===== src/rtl/ttt_pkg.sv =====
// Shared definitions for the tic-tac-toe turn controller and its line checker.
package ttt_pkg;

  localparam int BOARD_W = 18;
  localparam int CELL_N  = 9;

  localparam logic [1:0] RES_PLAYING = 2'b00;
  localparam logic [1:0] RES_X_WIN   = 2'b01;
  localparam logic [1:0] RES_O_WIN   = 2'b10;
  localparam logic [1:0] RES_DRAW    = 2'b11;

  typedef enum logic [2:0] {
    ST_IDLE,
    ST_WAIT_KEY,
    ST_CHECK,
    ST_WRITE,
    ST_EVAL,
    ST_DONE
  } state_t;

  // Cell k (1..9) sits at bits [2(9-k)+1 : 2(9-k)]; the upper bit is O.
  function automatic logic [4:0] cell_bit(input logic [3:0] k, input logic is_o);
    logic [4:0] base;
    base = 5'd18 - {k, 1'b0};
    return base + {4'd0, is_o};
  endfunction

endpackage


===== src/rtl/ttt_turn_ctrl_if.sv =====
// Keypad/menu inputs and board/status outputs of the turn controller.
interface ttt_turn_ctrl_if;
  import ttt_pkg::*;

  logic               start;
  logic               key_valid;
  logic [3:0]         key_data;
  logic [BOARD_W-1:0] board;
  logic               turn_o;
  logic [1:0]         result;
  logic               game_over;
  logic               busy;
  logic               invalid_move;
  logic               timeout;

  modport master (
    output start, key_valid, key_data,
    input  board, turn_o, result, game_over, busy, invalid_move, timeout
  );

  modport slave (
    input  start, key_valid, key_data,
    output board, turn_o, result, game_over, busy, invalid_move, timeout
  );
endinterface


===== src/rtl/ttt_line_check.sv =====
// Combinational win/full detector for one player's marks on the packed board.
module ttt_line_check
  import ttt_pkg::*;
(
  input  logic [BOARD_W-1:0] board,
  input  logic               player,
  output logic               win,
  output logic               full
);

  logic [CELL_N-1:0] mark;
  logic [CELL_N-1:0] occ;

  always_comb begin
    mark = '0;
    occ  = '0;
    for (int k = 1; k <= CELL_N; k++) begin
      mark[k-1] = board[cell_bit(4'(k), player)];
      occ[k-1]  = board[cell_bit(4'(k), 1'b0)] | board[cell_bit(4'(k), 1'b1)];
    end
  end

  // mark[k-1] is cell k: rows, columns, then the two diagonals.
  assign win = (mark[0] & mark[1] & mark[2]) |
               (mark[3] & mark[4] & mark[5]) |
               (mark[6] & mark[7] & mark[8]) |
               (mark[0] & mark[3] & mark[6]) |
               (mark[1] & mark[4] & mark[7]) |
               (mark[2] & mark[5] & mark[8]) |
               (mark[0] & mark[4] & mark[8]) |
               (mark[2] & mark[4] & mark[6]);

  assign full = &occ;

endmodule


===== src/rtl/ttt_turn_ctrl.sv =====
// Tic-tac-toe move sequencer: sole writer of the board, tracks turn and result.
//   state    | meaning
//   IDLE     | no game, waiting for start
//   WAIT_KEY | waiting for the current player's key; turn timer runs
//   CHECK    | latched cell tested for occupancy
//   WRITE    | mover's mark written into the board
//   EVAL     | win/draw evaluated on the registered board
//   DONE     | game over, outputs frozen until start
module ttt_turn_ctrl
  import ttt_pkg::*;
#(
  parameter int TURN_TIMEOUT = 0,
  parameter int CNT_W        = 32
) (
  input  logic          clk,
  input  logic          rst,
  ttt_turn_ctrl_if.slave bus
);

  localparam bit               TO_EN   = (TURN_TIMEOUT > 0);
  localparam logic [CNT_W-1:0] TO_LAST = CNT_W'((TURN_TIMEOUT > 0) ? TURN_TIMEOUT - 1 : 0);

  state_t             state;
  logic [3:0]         cell_q;
  logic [CNT_W-1:0]   cnt;
  logic [BOARD_W-1:0] board_q;
  logic               turn_q;
  logic [1:0]         result_q;
  logic               game_over_q;
  logic               busy_q;
  logic               invalid_q;
  logic               timeout_q;
  logic               win;
  logic               full;
  logic               key_ok;
  logic               occupied;

  assign key_ok   = bus.key_valid && (bus.key_data >= 4'd1) && (bus.key_data <= 4'd9);
  assign occupied = board_q[cell_bit(cell_q, 1'b0)] | board_q[cell_bit(cell_q, 1'b1)];

  ttt_line_check u_line_check (
    .board  (board_q),
    .player (turn_q),
    .win    (win),
    .full   (full)
  );

  always_ff @(posedge clk) begin
    if (rst) begin
      state       <= ST_IDLE;
      cell_q      <= '0;
      cnt         <= '0;
      board_q     <= '0;
      turn_q      <= 1'b0;
      result_q    <= RES_PLAYING;
      game_over_q <= 1'b0;
      busy_q      <= 1'b0;
      invalid_q   <= 1'b0;
      timeout_q   <= 1'b0;
    end else begin
      invalid_q <= 1'b0;
      timeout_q <= 1'b0;
      case (state)
        ST_IDLE, ST_DONE: begin
          if (bus.start) begin
            board_q     <= '0;
            turn_q      <= 1'b0;
            result_q    <= RES_PLAYING;
            cnt         <= '0;
            game_over_q <= 1'b0;
            state       <= ST_WAIT_KEY;
          end
        end
        ST_WAIT_KEY: begin
          if (bus.start) begin
            board_q <= '0;
            turn_q  <= 1'b0;
            cnt     <= '0;
          end else if (key_ok) begin
            cell_q <= bus.key_data;
            cnt    <= '0;
            busy_q <= 1'b1;
            state  <= ST_CHECK;
          end else if (TO_EN && (cnt == TO_LAST)) begin
            timeout_q <= 1'b1;
            turn_q    <= ~turn_q;
            cnt       <= '0;
          end else if (TO_EN) begin
            cnt <= cnt + CNT_W'(1);
          end
        end
        ST_CHECK: begin
          if (occupied) begin
            invalid_q <= 1'b1;
            busy_q    <= 1'b0;
            cnt       <= '0;
            state     <= ST_WAIT_KEY;
          end else begin
            state <= ST_WRITE;
          end
        end
        ST_WRITE: begin
          board_q[cell_bit(cell_q, turn_q)] <= 1'b1;
          state <= ST_EVAL;
        end
        ST_EVAL: begin
          busy_q <= 1'b0;
          if (win) begin
            result_q    <= turn_q ? RES_O_WIN : RES_X_WIN;
            game_over_q <= 1'b1;
            state       <= ST_DONE;
          end else if (full) begin
            result_q    <= RES_DRAW;
            game_over_q <= 1'b1;
            state       <= ST_DONE;
          end else begin
            turn_q <= ~turn_q;
            cnt    <= '0;
            state  <= ST_WAIT_KEY;
          end
        end
        default: begin
          busy_q      <= 1'b0;
          game_over_q <= 1'b0;
          state       <= ST_IDLE;
        end
      endcase
    end
  end

  assign bus.board        = board_q;
  assign bus.turn_o       = turn_q;
  assign bus.result       = result_q;
  assign bus.game_over    = game_over_q;
  assign bus.busy         = busy_q;
  assign bus.invalid_move = invalid_q;
  assign bus.timeout      = timeout_q;

endmodule


===== src/flat_wrapper.sv =====
// flat-port wrapper written by rule: the top's interface ports become plain ports
module ttt_turn_ctrl_flat import ttt_pkg::*;
#(
  parameter int TURN_TIMEOUT = 0,
  parameter int CNT_W        = 32
)
  (clk, rst, bus_start, bus_key_valid, bus_key_data, bus_board, bus_turn_o, bus_result, bus_game_over, bus_busy, bus_invalid_move, bus_timeout);
  ttt_turn_ctrl_if bus_i ();
  input  logic clk;
  input  logic rst;
  input wire logic [$bits(bus_i.start)-1:0] bus_start;
  input wire logic [$bits(bus_i.key_valid)-1:0] bus_key_valid;
  input wire logic [$bits(bus_i.key_data)-1:0] bus_key_data;
  output wire logic [$bits(bus_i.board)-1:0] bus_board;
  output wire logic [$bits(bus_i.turn_o)-1:0] bus_turn_o;
  output wire logic [$bits(bus_i.result)-1:0] bus_result;
  output wire logic [$bits(bus_i.game_over)-1:0] bus_game_over;
  output wire logic [$bits(bus_i.busy)-1:0] bus_busy;
  output wire logic [$bits(bus_i.invalid_move)-1:0] bus_invalid_move;
  output wire logic [$bits(bus_i.timeout)-1:0] bus_timeout;
  assign bus_i.start = bus_start;
  assign bus_i.key_valid = bus_key_valid;
  assign bus_i.key_data = bus_key_data;
  assign bus_board = bus_i.board;
  assign bus_turn_o = bus_i.turn_o;
  assign bus_result = bus_i.result;
  assign bus_game_over = bus_i.game_over;
  assign bus_busy = bus_i.busy;
  assign bus_invalid_move = bus_i.invalid_move;
  assign bus_timeout = bus_i.timeout;
  ttt_turn_ctrl #(.TURN_TIMEOUT(TURN_TIMEOUT), .CNT_W(CNT_W)) u_core (.clk(clk), .rst(rst), .bus(bus_i));
endmodule

===== config.mk =====
export PLATFORM = asap7
export DESIGN_NAME = ttt_turn_ctrl_flat
export DESIGN_NICKNAME = d
export VERILOG_FILES = /design/src/rtl/ttt_pkg.sv /design/src/rtl/ttt_turn_ctrl_if.sv /design/src/rtl/ttt_line_check.sv /design/src/rtl/ttt_turn_ctrl.sv /design/src/flat_wrapper.sv
export SDC_FILE = /design/constraint.sdc
export NUM_CORES = 1
export LEC_CHECK = 0
export BUFFER_PORTS_ARGS = -buffer_cell BUFx2_ASAP7_75t_R
export CORE_UTILIZATION = 40
export CORNER = BC
export CTS_BUF_LIST = BUFx16f_ASAP7_75t_R
export DETAILED_ROUTE_END_ITERATION = 6
export GPL_TIMING_DRIVEN = 0
export PLACE_DENSITY = 0.7
export SYNTH_ARGS = -nofsm -noshare
export SYNTH_HDL_FRONTEND = slang
export SYNTH_HIERARCHICAL = 1
export SYNTH_MINIMUM_KEEP_SIZE = 0
export SYNTH_SLANG_ARGS = --single-unit

===== constraint.sdc =====
# times in ps, capacitances in fF
create_clock -name clk -period 510 [get_ports clk]
set_input_delay 102 -clock clk [delete_from_list [all_inputs] [get_ports clk]]
set_output_delay 102 -clock clk [all_outputs]
set_load 1 [all_outputs]

===== asap7_excerpts/config.mk =====
# Some lines of asap7/config.mk
# A value set with ?= is a default, which the design's own settings replace.
export DONT_USE_CELLS          = *x1p*_ASAP7* *xp*_ASAP7*
export DONT_USE_CELLS          += SDF* ICG*
export PLACE_DENSITY ?= 0.60
export MIN_ROUTING_LAYER       ?= M2
export MIN_CLK_ROUTING_LAYER   ?= M4
export MAX_ROUTING_LAYER       ?= M7

===== asap7_excerpts/tech.lef =====
# Some lines of asap7/lef/asap7_tech_1x_201209.lef
LAYER M1
  TYPE ROUTING ;
  DIRECTION VERTICAL ;
  PITCH 0.036 ;
  WIDTH 0.018 ;
END M1
LAYER M2
  TYPE ROUTING ;
  DIRECTION HORIZONTAL ;
  WIDTH 0.018 ;
  PITCH 0.045 0.036 ;
END M2
LAYER M3
  TYPE ROUTING ;
  DIRECTION VERTICAL ;
  PITCH 0.036 ;
  WIDTH 0.018 ;
END M3
LAYER M4
  TYPE ROUTING ;
  DIRECTION HORIZONTAL ;
  PITCH 0.048 ;
  WIDTH 0.024 ;
END M4
LAYER M5
  TYPE ROUTING ;
  DIRECTION VERTICAL ;
  PITCH 0.048 ;
  WIDTH 0.024 ;
END M5
LAYER M6
  TYPE ROUTING ;
  DIRECTION HORIZONTAL ;
  PITCH 0.064 ;
  WIDTH 0.032 ;
END M6
LAYER M7
  TYPE ROUTING ;
  DIRECTION VERTICAL ;
  PITCH 0.064 ;
  WIDTH 0.032 ;
  TYPE ROUTING ;
  DIRECTION VERTICAL ;
END M7
# Some lines of asap7/lef/asap7sc7p5t_28_R_1x_220121a.lef
SITE asap7sc7p5t
  CLASS CORE ;
  SIZE 0.054 BY 0.270 ;
END asap7sc7p5t

===== asap7_excerpts/setRC.tcl =====
# Some lines of asap7/setRC.tcl
# Resistance in kohm and capacitance in fF, per um of wire. Final timing uses extracted values instead.
set_layer_rc -layer M2 -resistance 4.62311E-02 -capacitance 1.84542E-01
set_layer_rc -layer M3 -resistance 3.63251E-02 -capacitance 1.53955E-01
set_layer_rc -layer M4 -resistance 2.03083E-02 -capacitance 1.89434E-01
set_layer_rc -layer M5 -resistance 1.93005E-02 -capacitance 1.71593E-01
set_layer_rc -layer M6 -resistance 1.18619E-02 -capacitance 1.76146E-01
set_layer_rc -layer M7 -resistance 1.25311E-02 -capacitance 1.47030E-01
set_wire_rc -signal -resistance 3.23151E-02 -capacitance 1.73323E-01
set_wire_rc -clock -resistance 5.13971E-02 -capacitance 1.44549E-01

===== asap7_excerpts/cells.lib =====
/* Parts of the Liberty data used for synthesis and timing (excerpt, values as in the source). It
   holds, for a selection of cell families, the type with the most instances after synthesis of the
   first run. Some cells of the worst setup path after synthesis of the first run are included. Some
   of that path's arcs have their delay table, with only the index points near the path's slews and
   loads. Units and nominal conditions, the same in each file, are given once. Other cells,
   attributes and tables are omitted. */
/* asap7/lib/NLDM/asap7sc7p5t_AO_RVT_FF_nldm_211120.lib.gz */
library (asap7sc7p5t_AO_RVT_FF_nldm_211120) {
  delay_model : table_lookup;
  capacitive_load_unit (1,ff);
  leakage_power_unit : "1pW";
  time_unit : "1ps";
  voltage_unit : "1V";
  input_threshold_pct_fall : 50;
  input_threshold_pct_rise : 50;
  nom_temperature : 0;
  nom_voltage : 0.77;
  output_threshold_pct_fall : 50;
  output_threshold_pct_rise : 50;
  slew_lower_threshold_pct_fall : 10;
  slew_lower_threshold_pct_rise : 10;
  slew_upper_threshold_pct_fall : 90;
  slew_upper_threshold_pct_rise : 90;
  operating_conditions (PVT_0P77V_0C) {
    process : 1;
    temperature : 0;
    voltage : 0.77;
  }
  cell (AO21x1_ASAP7_75t_R) {
    area : 0.08748;
    leakage_power () {
      value : 82.0151;
    }
    pin (Y) {
      direction : output;
      function : "(A1 * A2) + (B)";
    }
    pin (A1) {
      direction : input;
      capacitance : 0.620008;
    }
    pin (A2) {
      direction : input;
      capacitance : 0.634173;
    }
    pin (B) {
      direction : input;
      capacitance : 0.634463;
    }
  }
}
/* asap7/lib/NLDM/asap7sc7p5t_INVBUF_RVT_FF_nldm_220122.lib.gz */
library (asap7sc7p5t_INVBUF_RVT_FF_nldm_211120) {
  lu_table_template (delay_template_7x7_x1) {
    variable_1 : input_net_transition;
    variable_2 : total_output_net_capacitance;
  }
  cell (BUFx2_ASAP7_75t_R) {
    area : 0.0729;
    pin (Y) {
      direction : output;
      function : "A";
      timing () {
        related_pin : "A";
        timing_sense : positive_unate;
        timing_type : combinational;
        cell_fall (delay_template_7x7_x1) {
          index_1 ("5, 10, 20");
          index_2 ("5.76, 11.52");
          values ( \
            "19.421, 26.363", \
            "21.0313, 27.9712", \
            "24.1683, 31.066" \
          );
        }
      }
    }
    pin (A) {
      direction : input;
      capacitance : 0.577042;
    }
  }
  cell (INVx1_ASAP7_75t_R) {
    area : 0.04374;
    leakage_power () {
      value : 32.6162;
    }
    pin (Y) {
      direction : output;
      function : "!A";
    }
    pin (A) {
      direction : input;
      capacitance : 0.683716;
    }
  }
  cell (INVx3_ASAP7_75t_R) {
    area : 0.0729;
    pin (Y) {
      direction : output;
      function : "!A";
      timing () {
        related_pin : "A";
        timing_sense : negative_unate;
        timing_type : combinational;
        cell_fall (delay_template_7x7_x1) {
          index_1 ("40, 80");
          index_2 ("1.44, 2.88");
          values ( \
            "7.5174, 10.3766", \
            "9.16174, 12.9761" \
          );
        }
      }
    }
    pin (A) {
      direction : input;
      capacitance : 1.95945;
    }
  }
}
/* asap7/lib/NLDM/asap7sc7p5t_OA_RVT_FF_nldm_211120.lib.gz */
library (asap7sc7p5t_OA_RVT_FF_nldm_211120) {
  lu_table_template (delay_template_7x7_x1) {
    variable_1 : input_net_transition;
    variable_2 : total_output_net_capacitance;
  }
  cell (OA211x2_ASAP7_75t_R) {
    area : 0.11664;
    pin (Y) {
      direction : output;
      function : "(A1 * B * C) + (A2 * B * C)";
      timing () {
        related_pin : "A1";
        timing_sense : positive_unate;
        timing_type : combinational;
        cell_fall (delay_template_7x7_x1) {
          index_1 ("10, 20");
          index_2 ("1.44, 2.88, 5.76");
          values ( \
            "23.382, 26.1797, 30.7215", \
            "25.5373, 28.3181, 32.8476" \
          );
        }
      }
    }
    pin (A1) {
      direction : input;
      capacitance : 0.541166;
    }
    pin (A2) {
      direction : input;
      capacitance : 0.570419;
    }
    pin (B) {
      direction : input;
      capacitance : 0.437017;
    }
    pin (C) {
      direction : input;
      capacitance : 0.447261;
    }
  }
}
/* asap7/lib/NLDM/asap7sc7p5t_SIMPLE_RVT_FF_nldm_211120.lib.gz */
library (asap7sc7p5t_SIMPLE_RVT_FF_nldm_250407) {
  lu_table_template (delay_template_7x7) {
    variable_1 : input_net_transition;
    variable_2 : total_output_net_capacitance;
  }
  cell (AND2x2_ASAP7_75t_R) {
    area : 0.08748;
    cell_leakage_power : 91.3895;
    leakage_power () {
      value : 91.3895;
    }
    pin (Y) {
      direction : output;
      function : "(A * B)";
    }
    pin (A) {
      direction : input;
      capacitance : 0.565527;
    }
    pin (B) {
      direction : input;
      capacitance : 0.577011;
    }
  }
  cell (NOR2x1_ASAP7_75t_R) {
    area : 0.08748;
    pin (Y) {
      direction : output;
      function : "(!A * !B)";
      timing () {
        related_pin : "B";
        timing_sense : negative_unate;
        timing_type : combinational;
        cell_rise (delay_template_7x7) {
          index_1 ("5, 10");
          index_2 ("0.72, 1.44");
          values ( \
            "5.97304, 7.93538", \
            "7.35075, 9.4301" \
          );
        }
      }
    }
    pin (A) {
      direction : input;
      capacitance : 1.08944;
    }
    pin (B) {
      direction : input;
      capacitance : 1.10419;
    }
  }
}
/* asap7/lib/NLDM/asap7sc7p5t_SEQ_RVT_FF_nldm_220123.lib */
library (asap7sc7p5t_SEQ_RVT_FF_nldm_220123) {
  lu_table_template (delay_template_7x7) {
    variable_1 : input_net_transition;
    variable_2 : total_output_net_capacitance;
  }
  cell (DFFHQNx1_ASAP7_75t_R) {
    area : 0.2916;
    leakage_power () {
      value : 150.698;
    }
    pin (QN) {
      direction : output;
      function : "IQN";
      timing () {
        related_pin : "CLK";
        timing_sense : non_unate;
        timing_type : rising_edge;
        cell_fall (delay_template_7x7) {
          index_1 ("5, 10");
          index_2 ("0.72, 1.44");
          values ( \
            "32.221, 35.789", \
            "33.746, 37.3171" \
          );
        }
      }
    }
    pin (CLK) {
      direction : input;
      capacitance : 0.52201;
    }
    pin (D) {
      direction : input;
      capacitance : 0.62135;
    }
    ff (IQN,IQNN) {
      clocked_on : "CLK";
      next_state : "!D";
    }
  }
}

### Yosys cells after proc, flatten, opt, wreduce, memory -nomap -nowiden

Cells that the tools add are included.

| storage, ports and cells | value |
|---|---|
| register bits after elaboration | 31 |
| input bits | 8 |
| output and inout bits | 25 |
| logic and storage cells | 156 |

| operators by class | value |
|---|---|
| $add $sub $neg | 11 |
| order comparisons | 15 |
| equality and inequality tests | 13 |
| multiplexer cells | 50 |
| bitwise operators | 39 |
| reduce and logical (&&, ||, !) cells | 20 |

Operators with widths:

| kind | number |
|---|---|
| $bmux W1 S5 | 10 |
| $lt A5 B6 Y1 const B | 8 |
| $pmux W18 S2 | 1 |
| $mux W1 | 22 |
| $add A4 B1 Y5 const A | 4 |
| $mux W18 | 1 |
| $or A18 B18 Y18 | 1 |
| $or A1 B1 Y1 | 17 |
| $and A1 B1 Y1 | 16 |
| $mux W3 | 5 |
| $pmux W3 S5 | 1 |
| $lt A4 B6 Y1 const B | 2 |
| $reduce_and A3 Y1 | 4 |
| $mux W2 | 5 |
| $reduce_and A9 Y1 | 1 |
| $reduce_or A3 Y1 | 3 |
| $add A3 B1 Y4 const A | 2 |
| $ne A2 B2 Y1 const B | 4 |
| $reduce_and A4 Y1 | 2 |
| $eq A3 B2 Y1 const B | 2 |
| $eq A3 B3 Y1 const B | 2 |
| $lt A1 B6 Y1 const B | 1 |
| $lt A3 B6 Y1 const B | 1 |
| $ne A2 B1 Y1 const B | 3 |
| other kinds (20) | 30 |

### Depth between registers and ports, before layout

Gate-level depths: netlist of the first run.

| logic depth | value |
|---|---|
| word-level depth | 14 |
| gate-level depth with buffers | 11 |
| depth with buffers taken out | 10 |

### Cells and area by module

Netlist of the first run, hierarchy kept.

By module, submodules not included:

| module | instances | cells each | area each (um^2) | seq. area each (um^2) |
|---|---|---|---|---|
| ttt_turn_ctrl | 1 | 206 | 24.174 | 9.040 |
| ttt_line_check | 1 | 24 | 2.785 | 0.000 |

### Least setup slack after synthesis of the first run

No wires, ideal clock.

| timing path | value |
|---|---|
| path type | register to register |
| start | register u_core.turn_q (netlist: u_core/bus.turn_o) |
| end | register u_core.result_q[0] (netlist: u_core/bus.result[0]) |
| data arrival time | 239.5 ps |
| setup slack | 255.1 ps |
| cell stages (with the launch flop) | 12 |
| path buffers | 1 |
| clock period less this slack | 254.9 ps |
| path through | DFFHQNx1 -> BUFx2 -> INVx1 -> INVx3 -> AND2x2 -> AO32x1 -> OR5x1 -> NOR2x1 -> NOR2x1 -> OA211x2 -> OA21x2 -> NOR2x1 |

| between the ends | value |
|---|---|
| word-level cells in the longest chain between the ends | 14 |

RTL lines:

| what | RTL line | RTL |
|---|---|---|
| from (decl) | ttt_turn_ctrl.sv:27 | `logic turn_q;` |
| from (signal assigned) | ttt_turn_ctrl.sv:86 | `turn_q <= ~turn_q;` |
| from (signal assigned) | ttt_turn_ctrl.sv:117 | `turn_q <= ~turn_q;` |
| $add A5 B1 Y5 / $add A4 B1 Y5 (equally long branches) | ttt_pkg.sv:25 | `return base + {4'd0, is_o};` |
| $bmux W1 S5 | ttt_line_check.sv:18 | `mark[k-1] = board[cell_bit(4'(k), player)];` |
| $mux W1 (not written as such) | ttt_line_check.sv:18 |  |
| $and A1 B1 Y1 (on tied branches) (2 in series) | ttt_line_check.sv:24, ttt_line_check.sv:25 |  |
| $or A1 B1 Y1 | ttt_line_check.sv:24 | `assign win = (mark[0] & mark[1] & mark[2]) \|` |
| $or A1 B1 Y1 | ttt_line_check.sv:25 | `(mark[3] & mark[4] & mark[5]) \|` |
| $or A1 B1 Y1 | ttt_line_check.sv:26 | `(mark[6] & mark[7] & mark[8]) \|` |
| $or A1 B1 Y1 | ttt_line_check.sv:27 | `(mark[0] & mark[3] & mark[6]) \|` |
| $or A1 B1 Y1 | ttt_line_check.sv:28 | `(mark[1] & mark[4] & mark[7]) \|` |
| $or A1 B1 Y1 | ttt_line_check.sv:29 | `(mark[2] & mark[5] & mark[8]) \|` |
| $or A1 B1 Y1 (*) | ttt_line_check.sv:30 | `(mark[0] & mark[4] & mark[8]) \|` |
| net u_core.win | ttt_turn_ctrl.sv:33 | `logic win;` |
| $ne A3 B2 Y1 (no source line) / $mux W2 (equally long branches) | -- |  |
| $reduce_and A3 Y1 (no source line) / $pmux W2 S2 (equally long branches) | -- |  |
| to (signal assigned) | ttt_turn_ctrl.sv:109 | `result_q <= turn_q ? RES_O_WIN : RES_X_WIN;` |
| to (decl) | ttt_turn_ctrl.sv:28 | `logic [1:0] result_q;` |

Mark *: on every way through the listed nets, which the timed path passes. The rest lies on a longest branch. The select of a mux whose other input is x is not followed.
A chain may end at the register's enable or synchronous reset.

### Final worst setup path of the first run

| timing path | value |
|---|---|
| start | register u_core.turn_q (netlist: u_core/bus.turn_o) |
| end | register u_core.result_q[1] (netlist: u_core/bus.result[1]) |

Same word-level chain as after synthesis.

### Use of the excerpt's cells after synthesis of the first run

Instances and area:

| cell type | number | total area (um^2) |
|---|---|---|
| INVx1 | 34 | 1.487 |
| DFFHQNx1 | 31 | 9.040 |
| AND2x2 | 26 | 2.274 |
| AO21x1 | 18 | 1.575 |
| NOR2x1 | 13 | 1.137 |
| OA211x2 | 12 | 1.400 |
| BUFx2 | 5 | 0.364 |
| INVx3 | 2 | 0.146 |
| other types (24) | 89 | 9.535 |
| all cells | 230 | 26.958 |

### Cell delays on the worst setup path before layout of the first run

No wires, ideal clock.

| launch | value |
|---|---|
| path type | register to register |
| clock arrival at the launching flip-flop | 0.0 ps |

Arc by arc:

| cell type | arc | edges | input slew (ps) | fanout | load capacitance (fF) | arc delay (ps) |
|---|---|---|---|---|---|---|
| DFFHQNx1 | CLK -> QN | rise -> fall | 0.0 | 1 | 0.58 | 30.0 |
| BUFx2 | A -> Y | fall -> fall | 12.0 | 10 | 6.80 | 22.9 |
| INVx1 | A -> Y | fall -> rise | 19.8 | 8 | 6.31 | 25.1 |
| INVx3 | A -> Y | rise -> fall | 40.2 | 4 | 2.34 | 9.3 |
| AND2x2 | A -> Y | fall -> fall | 11.9 | 1 | 0.49 | 15.6 |
| AO32x1 | B1 -> Y | fall -> fall | 5.1 | 1 | 0.56 | 19.9 |
| OR5x1 | E -> Y | fall -> fall | 8.0 | 4 | 2.78 | 40.0 |
| NOR2x1 | A -> Y | fall -> rise | 22.1 | 5 | 3.34 | 17.8 |
| NOR2x1 | B -> Y | rise -> fall | 24.1 | 2 | 1.16 | 11.0 |
| OA211x2 | A1 -> Y | fall -> fall | 12.1 | 2 | 1.30 | 23.6 |
| OA21x2 | A2 -> Y | fall -> fall | 10.9 | 1 | 1.10 | 18.0 |
| NOR2x1 | B -> Y | fall -> rise | 7.4 | 1 | 0.62 | 6.3 |

| at the end point | value |
|---|---|
| data arrival time | 239.5 ps |
| required time | 494.6 ps |
| setup slack | 255.1 ps |

==> flow_summary_export.csv, run 1 <==
group,metric,value,unit
place,place_hpwl,438,um
final_layout,regArea,9.04,sq um
place,io_buffers,30,
logic_synthesis,synth_cells,230,
clock_tree,clk_latency,31,ps
detailed_routing,drt_wl_total,572,um
clock_tree,cts_setup_buffers,0,
worst_setup_path,crit_top_cell,"NOR2x1",
clock_tree,cts-root-buf,"BUFx16f",
clock_tree,clockBufferDepth,2,
timing,clock_skew,1.89,ps
final_layout,layout_common_cells,"INVx1, BUFx2, DFFHQNx1, AND2x2, AO21x1",
worst_setup_path,required,531,ps
worst_setup_path,worst_path_dominant_cell_family,"simple AND/OR/NAND/NOR gates",
outcome,status,"finished clean",
final_layout,drive_gt1_share,41.4,%
worst_setup_path,path_class,"reg2reg",
floorplanning,initial_core_util,40.8,%
floorplanning,dieArea,104,sq um
floorplanning,die_h,10.2,um
floorplanning,die_x,10.2,um
worst_setup_path,worstReg2RegEnd,"u_core/bus.result[1]",
detailed_routing,initialDrtViolationCount,40,
place,place_congestion,0.564,
logic_synthesis,synth_warnings,34,
global_route,grt_pass1_wl,910,um
worst_setup_path,cp.arrival,293,ps
min_path,hold_start,"u_core/bus.result[1]",
logic_synthesis,ys_seq_area_share,33.5,%
detailed_routing,avgViaCountPerCell,6.45,
clock_tree,cts_tree,"built",
clock_tree,cts_made_buffers,5,
logic_synthesis,async_flop_share,0,%
final_layout,num_antenna_cells,0,
detailed_routing,top_layer,"M5",
final_layout,fin_util,49.8,%
clock_tree,cts.clk_slew.worst_paths,7,ps
logic_synthesis,ys_top_cells_by_area,"DFFHQNx1, AND2x2, AO21x1",
min_path,holdPathEnd,"u_core/bus.result[1]",
worst_setup_path,r2r_setup_slack,238,ps
logic_synthesis,yosysTopAreaCell,"DFFHQNx1",
min_path,hp-class,"reg2reg",
timing,setup-violations-final,0,
min_path,holdPathStages,2,
flow_run,max-cap-violations,0,
floorplanning,core,66.0,sq um
timing,fmax,3670,MHz
logic_synthesis,yosys.cell_types.count,32,
global_route,grt_start_max_net_pins,11,
timing,finalSetupTns,0,ps
detailed_routing,wl_m2,229,um
timing,finalHoldViolCount,0,
logic_synthesis,synth_seq_cells,31,
detailed_routing,route.detailed.wl_per_inst,1.74,um
power_and_ir_drop,power.density,8770,nW/um^2
detailed_routing,dr_wl_m4,61,um
timing,maxSlewHeadroom,84.6,%
global_route,grt_usage,6.97,%
worst_setup_path,critPathSlowestCell,"OR5x1",
worst_setup_path,critPathCaptureType,"flip-flop",
power_and_ir_drop,leakage,23.2,nW
final_layout,finalNetCount,275,
timing,rsz0062_at_grt,"false",
timing,finalCriticalPeriod,272,ps
logic_synthesis,yosys.area.top_type_share,33.5,%
logic_synthesis,postSynthAreaPerCell,0.117,sq um
timing,worst_slew_pin_slew,49.3,ps
logic_synthesis,ys.flop_type,"DFFHQNx1",
worst_setup_path,rr_worst_depth,11,
detailed_routing,m3_length,266,um
floorplanning,num_rows,30,
worst_setup_path,rr_startpoint,"u_core/bus.turn_o",
clock_tree,h-tree-depth,2,
final_layout,syn_to_final_growth,22.1,%
worst_setup_path,start_kind,"flip-flop",
global_route,grt-ovfl-total,0,
worst_setup_path,cp_cell_sequence,"BUFx2 > INVx1 > INVx3 > AND2x2 > AO32x1 > OR5x1 > NOR2x1 > NOR2x1 > OA211x2 > OA21x2 > NOR2x1",
final_layout,multiInputGateArea,15.1,sq um
clock_tree,cts_sinks,31,
global_route,grt_pass1_vias,1921,
final_layout,fillers,374,
clock_tree,post_cts_resize_count,0,
worst_setup_path,path_max_fanout,10,
worst_setup_path,timing.critical_path.from,"u_core/bus.turn_o",
detailed_routing,drc,0,
detailed_routing,ant_nets,0,
timing,finalCritPeriodShare,53.4,%
worst_setup_path,critPathBufInv,3,
logic_synthesis,synth.net_count,238,
timing,slew_violations,0,
power_and_ir_drop,ir_drop,0.00286,V
logic_synthesis,synth_area,27.0,sq um
detailed_routing,num_vias,2114,
worst_setup_path,worst_path_largest_cell_delay,43,ps
floorplanning,io_pins,33,
detailed_routing,firstDrtPassIters,4,
clock_tree,cts_hold_buf,0,
## synth_stat cells (3+ instances only)
library cell / instances
OR2x2: 3
OR5x1: 4
AND2x2: 26
AND4x1: 3
DFFHQNx1: 31
BUFx2: 5
AO32x1: 4
AO22x1: 8
OA21x2: 14
NOR2x1: 13
NAND2x1: 10
BUFx3: 3
OR3x1: 7
OA211x2: 12
AND3x1: 14
AO21x1: 18
INVx1: 34
## how the worst max path moves through the flow
stage / end / slack, ps / cells after the start
CTS: u_core/bus.result[0] / 239 / 11
floorplan: u_core/bus.result[0] / 255 / 11
detailed placement: u_core/bus.result[0] / 236 / 11
global placement: u_core/bus.result[1] / 238 / 11
finish: u_core/bus.result[1] / 238 / 11
global route: u_core/bus.result[1] / 229 / 11
## through the flow
stage	std cells	total power, mW	instance area [sq um]	setup slack (ps)	hold WS [ps]
3_5_place_dp	320	0.140	30.9	236	48.3
3_3_place_gp	320	0.140	30.9	238	48.3
6_report	328	0.289	32.9	238	49.0
2_1_floorplan	230	0.135	27.0	255	47.1
4_1_cts	328	0.290	32.9	239	48.7
5_1_grt	328	0.294	32.9	229	50.8
## routing by layer
| layer | track usage, % | vias up |
|---|---|---|
| M4 | 2.60 | 21 |
| M2 | 15.8 | 1104 |
| M7 | 0 | - |
| M1 | - | 866 |
| M5 | 1.83 | 0 |
| M3 | 13.6 | 123 |
| M6 | 0 | 0 |
## cells by family after synthesis
| logic type | synth area share (%) |
|---|---|
| simple gates | 28.7 |
| compound gates | 26.8 |
| buf+inv | 10.3 |
| flops | 33.5 |
| fa+ha+maj | 0.487 |
| other cells | 0.162 |
## state kept, by name, summed over array words and instances, names as in the netlist
register,flops
u_core/bus.board,18
u_core/cell_q,4
u_core/state,3
u_core/bus.result,2
u_core/bus.busy,1
u_core/bus.game_over,1
u_core/bus.invalid_move,1
u_core/bus.turn_o,1
## worst reg2reg max path, stage by stage (launching register included)
cell      delay, ps
DFFHQNx1         32
BUFx2            24
INVx1            30
INVx3            12
AND2x2           17
AO32x1           21
OR5x1            43
NOR2x1           21
NOR2x1           13
OA211x2          25
OA21x2           18
NOR2x1            7
## final cells by class
| type | instances | area share, % |
|---|---|---|
| Tap cell | 60 | 5.31 |
| Tie cell | 1 | 0.133 |
| Clock inverter | 2 | 0.310 |
| Clock buffer | 6 | 5.85 |
| Timing Repair Buffer | 30 | 6.64 |
| Inverter | 36 | 4.96 |
| Multi-Input combinational cell | 151 | 45.8 |
| Sequential cell | 31 | 27.5 |
| Buffer | 11 | 3.50 |
## power by group
| group | internal [mW] | switching, mW |
|---|---|---|
| registers | 0.0966 | 0.00131 |
| logic | 0.0174 | 0.0231 |
| clock network | 0.108 | 0.0427 |
(Power assumes the default switching activity.)
==> run 2, diff against run 1 <==
- ABC_AREA: not set -> 1
- PLACE_DENSITY: 0.7 -> 0.72
- clock period: 510 -> 223 ps (I/O delays scaled with it)
==> run 2 against run 1 <==
Against the previous run:
- the flow now finishes with violations (setup timing)
- global-route usage decreased by 0.65 points
- clock power increased by 99%
- wire length up 4.7%
- first-iteration DRC count fell by 38%
- via count increased by 11%
- die area up 14%
- power increased to 2.8 times the previous value
- maximum frequency increased by 13%
- sequential share of layout area down 4.0 points
- critical path type unchanged
- critical endpoint is now u_core/bus.turn_o
==> flow_summary_export.csv, run 2 <==
group,metric,value,unit
timing,fmax,4160,MHz
global_route,grt_start_max_net_pins,11,
worst_setup_path,required,244,ps
place,pre_cts_slack,-50.6,ps
clock_tree,cts_made_buffers,5,
worst_setup_path,start_kind,"flip-flop",
global_route,grt-ovfl-total,0,
power_and_ir_drop,leakage,25.3,nW
worst_setup_path,worstReg2RegEnd,"u_core/bus.turn_o",
timing,finalHoldViolCount,0,
worst_setup_path,rr_worst_depth,14,
timing,setup-violations-final,5,
logic_synthesis,async_flop_share,0,%
clock_tree,cts_hold_buf,0,
place,io_buffers,30,
logic_synthesis,yosysTopAreaCell,"DFFHQNx1",
global_route,grt_pass1_vias,2160,
clock_tree,h-tree-depth,2,
final_layout,largest_reg_flops,18,
floorplanning,dieArea,119,sq um
power_and_ir_drop,p_sw_share,31.5,%
place,place_inst,369,
worst_setup_path,path_class,"reg2reg",
final_layout,final_area,38.5,sq um
detailed_routing,initialDrtViolationCount,25,
clock_tree,cts_sinks,31,
power_and_ir_drop,power.density,21000,nW/um^2
power_and_ir_drop,clkPwrFrac,36.9,%
floorplanning,die_x,10.9,um
worst_setup_path,cp.arrival,261,ps
floorplanning,die_h,10.9,um
logic_synthesis,synth.most_common_cell,"NAND2x1",
timing,rsz0062_at_grt,"true",
timing,worst_slew_pin_slew,59.6,ps
worst_setup_path,cp-endpoint,"u_core/bus.turn_o",
logic_synthesis,ys.flop_type,"DFFHQNx1",
logic_synthesis,postSynthAreaPerCell,0.116,sq um
outcome,violations,"setup timing",
final_layout,layout_common_cells,"NAND2x1, INVx1, BUFx2, DFFHQNx1, AOI21x1",
detailed_routing,ant_nets,0,
power_and_ir_drop,p_comb_share,31.5,%
final_layout,syn_to_final_growth,21.2,%
logic_synthesis,synth.net_count,283,
worst_setup_path,path_max_fanout,8,
worst_setup_path,rr_startpoint,"u_core/bus.turn_o",
logic_synthesis,ys_seq_area_share,28.4,%
power_and_ir_drop,pwr-share-seq,31.6,%
detailed_routing,avgViaCountPerCell,6.16,
worst_setup_path,critPathCaptureType,"flip-flop",
clock_tree,cts-root-buf,"BUFx16f",
power_and_ir_drop,power.internal,0.555,mW
final_layout,fin_util,50.3,%
clock_tree,clockBufferDepth,2,
floorplanning,core,76.5,sq um
floorplanning,io_pins,33,
place,place_congestion,0.567,
logic_synthesis,synth_warnings,34,
logic_synthesis,ys_top_cells_by_area,"DFFHQNx1, NAND2x1, AOI21x1",
power_and_ir_drop,total_power,0.809,mW
final_layout,finalNetCount,326,
worst_setup_path,r2r_setup_slack,-17,ps
logic_synthesis,yosys.cell_types.count,31,
timing,finalCriticalPeriod,240,ps
timing,finalCritPeriodShare,108,%
global_route,grt_usage,6.31,%
timing,maxSlewHeadroom,81.4,%
power_and_ir_drop,ir_drop,0.00652,V
floorplanning,initial_core_util,41.5,%
detailed_routing,num_vias,2355,
final_layout,drive_gt1_share,28.9,%
detailed_routing,route.detailed.wl_per_inst,1.57,um
clock_tree,cts.clk_slew.worst_paths,7,ps
clock_tree,clk_latency,31,ps
detailed_routing,drt_wl_total,599,um
worst_setup_path,timing.critical_path.from,"u_core/bus.turn_o",
timing,clock_skew,1.65,ps
clock_tree,cts_tree,"built",
flow_run,max-cap-violations,0,
timing,finalSetupTns,-69.6,ps
detailed_routing,drc,0,
final_layout,final_common_cell,"NAND2x1",
floorplanning,num_rows,32,
timing,layout_setup_ws,-17.1,ps
power_and_ir_drop,netSwitchingPower,0.255,mW
logic_synthesis,synth_cells,275,
logic_synthesis,synth_seq_cells,31,
detailed_routing,firstDrtPassIters,4,
logic_synthesis,synth_area,31.8,sq um
logic_synthesis,yosys.area.top_type_share,28.4,%
timing,slew_violations,0,
place,placedInstanceArea,35.9,sq um
outcome,status,"finished, violations left",
logic_synthesis,ys_top_cells_by_count,"NAND2x1, INVx1, DFFHQNx1",
timing,whs,29.0,ps
min_path,hp-class,"in2reg",
global_route,grt_pass1_wl,984,um
place,place_hpwl,471,um
final_layout,fin_cells,382,
final_layout,num_antenna_cells,0,
-- run 2: what timing repair did --
| action | CTS | global route |
|---|---|---|
| gates resized for setup | 2 | 6 |
| pin swaps | 10 | 14 |
| gates cloned | 1 | 0 |
| endpoints found under the setup margin | 5 | 5 |
| setup buffers | 6 | 0 |
-- run 2: layout make-up --
| type | count | area, sq um |
|---|---|---|
| buffer | 12 | 1.57 |
| clock inverter | 2 | 0.117 |
| tap | 64 | 1.87 |
| multi-input combinational | 176 | 18.9 |
| inverter | 54 | 2.49 |
| clock buffer | 5 | 1.60 |
| sequential | 31 | 9.04 |
| timing repair buffer | 37 | 2.87 |
| fill | 407 | 38.0 |
| tie | 1 | 0.0437 |
-- run 2: routing by layer --
metal  GRT usage, %  up-vias  wire length [um]
M2             14.6     1241               250
M1                -      981                 -
M5             2.08        0                14
M6                0        0                 0
M4             1.67       17                41
M7                0        -                 0
M3             12.3      116               292
-- run 2: critical path, cell delays in order, from the launching register on --
cell and delay [ps]:
DFFHQNx1 42, INVx3 18, BUFx3 17, NAND2x1 7
NAND2x1 18, NAND2x1 10, AOI21x1 10, NOR2x1 10
NAND2x1 15, NOR3x1 18, BUFx3 18, NOR2x1 8
INVx2 7, OAI21x1 5, OA211x2 20
-- run 2: how the worst min path moves through the flow --
stage,from,end,cells past startpoint
2_1_floorplan,u_core/bus.board[16],u_core/bus.board[16],1
3_3_place_gp,u_core/bus.board[17],u_core/bus.board[17],1
6_report,rst,u_core/bus.busy,2
3_5_place_dp,u_core/bus.board[16],u_core/bus.board[16],1
4_1_cts,rst,u_core/bus.busy,2
5_1_grt,rst,u_core/bus.busy,2
-- run 2: cell families (layout without fill, tap and decap cells) --
| logic type | count (synthesis) | count (layout) | synth area share [%] |
|---|---|---|---|
| AND/OR/NAND/NOR | 113 | 113 | 35.5 |
| buffers and inverters | 67 | 110 | 13.0 |
| AO/OA/AOI/OAI | 62 | 62 | 22.4 |
| flip-flops | 31 | 31 | 28.4 |
| other | 1 | 1 | 0.138 |
| XOR/XNOR | 1 | 1 | 0.505 |
-- run 2: power by group through the flow --
stage | registers, mW | clock network (mW) | logic [mW]
2_1_floorplan | 0.259 | 0 | 0.207
3_3_place_gp | 0.261 | 0 | 0.234
3_5_place_dp | 0.261 | 0 | 0.235
4_1_cts | 0.256 | 0.300 | 0.254
5_1_grt | 0.257 | 0.307 | 0.267
6_report | 0.256 | 0.298 | 0.255
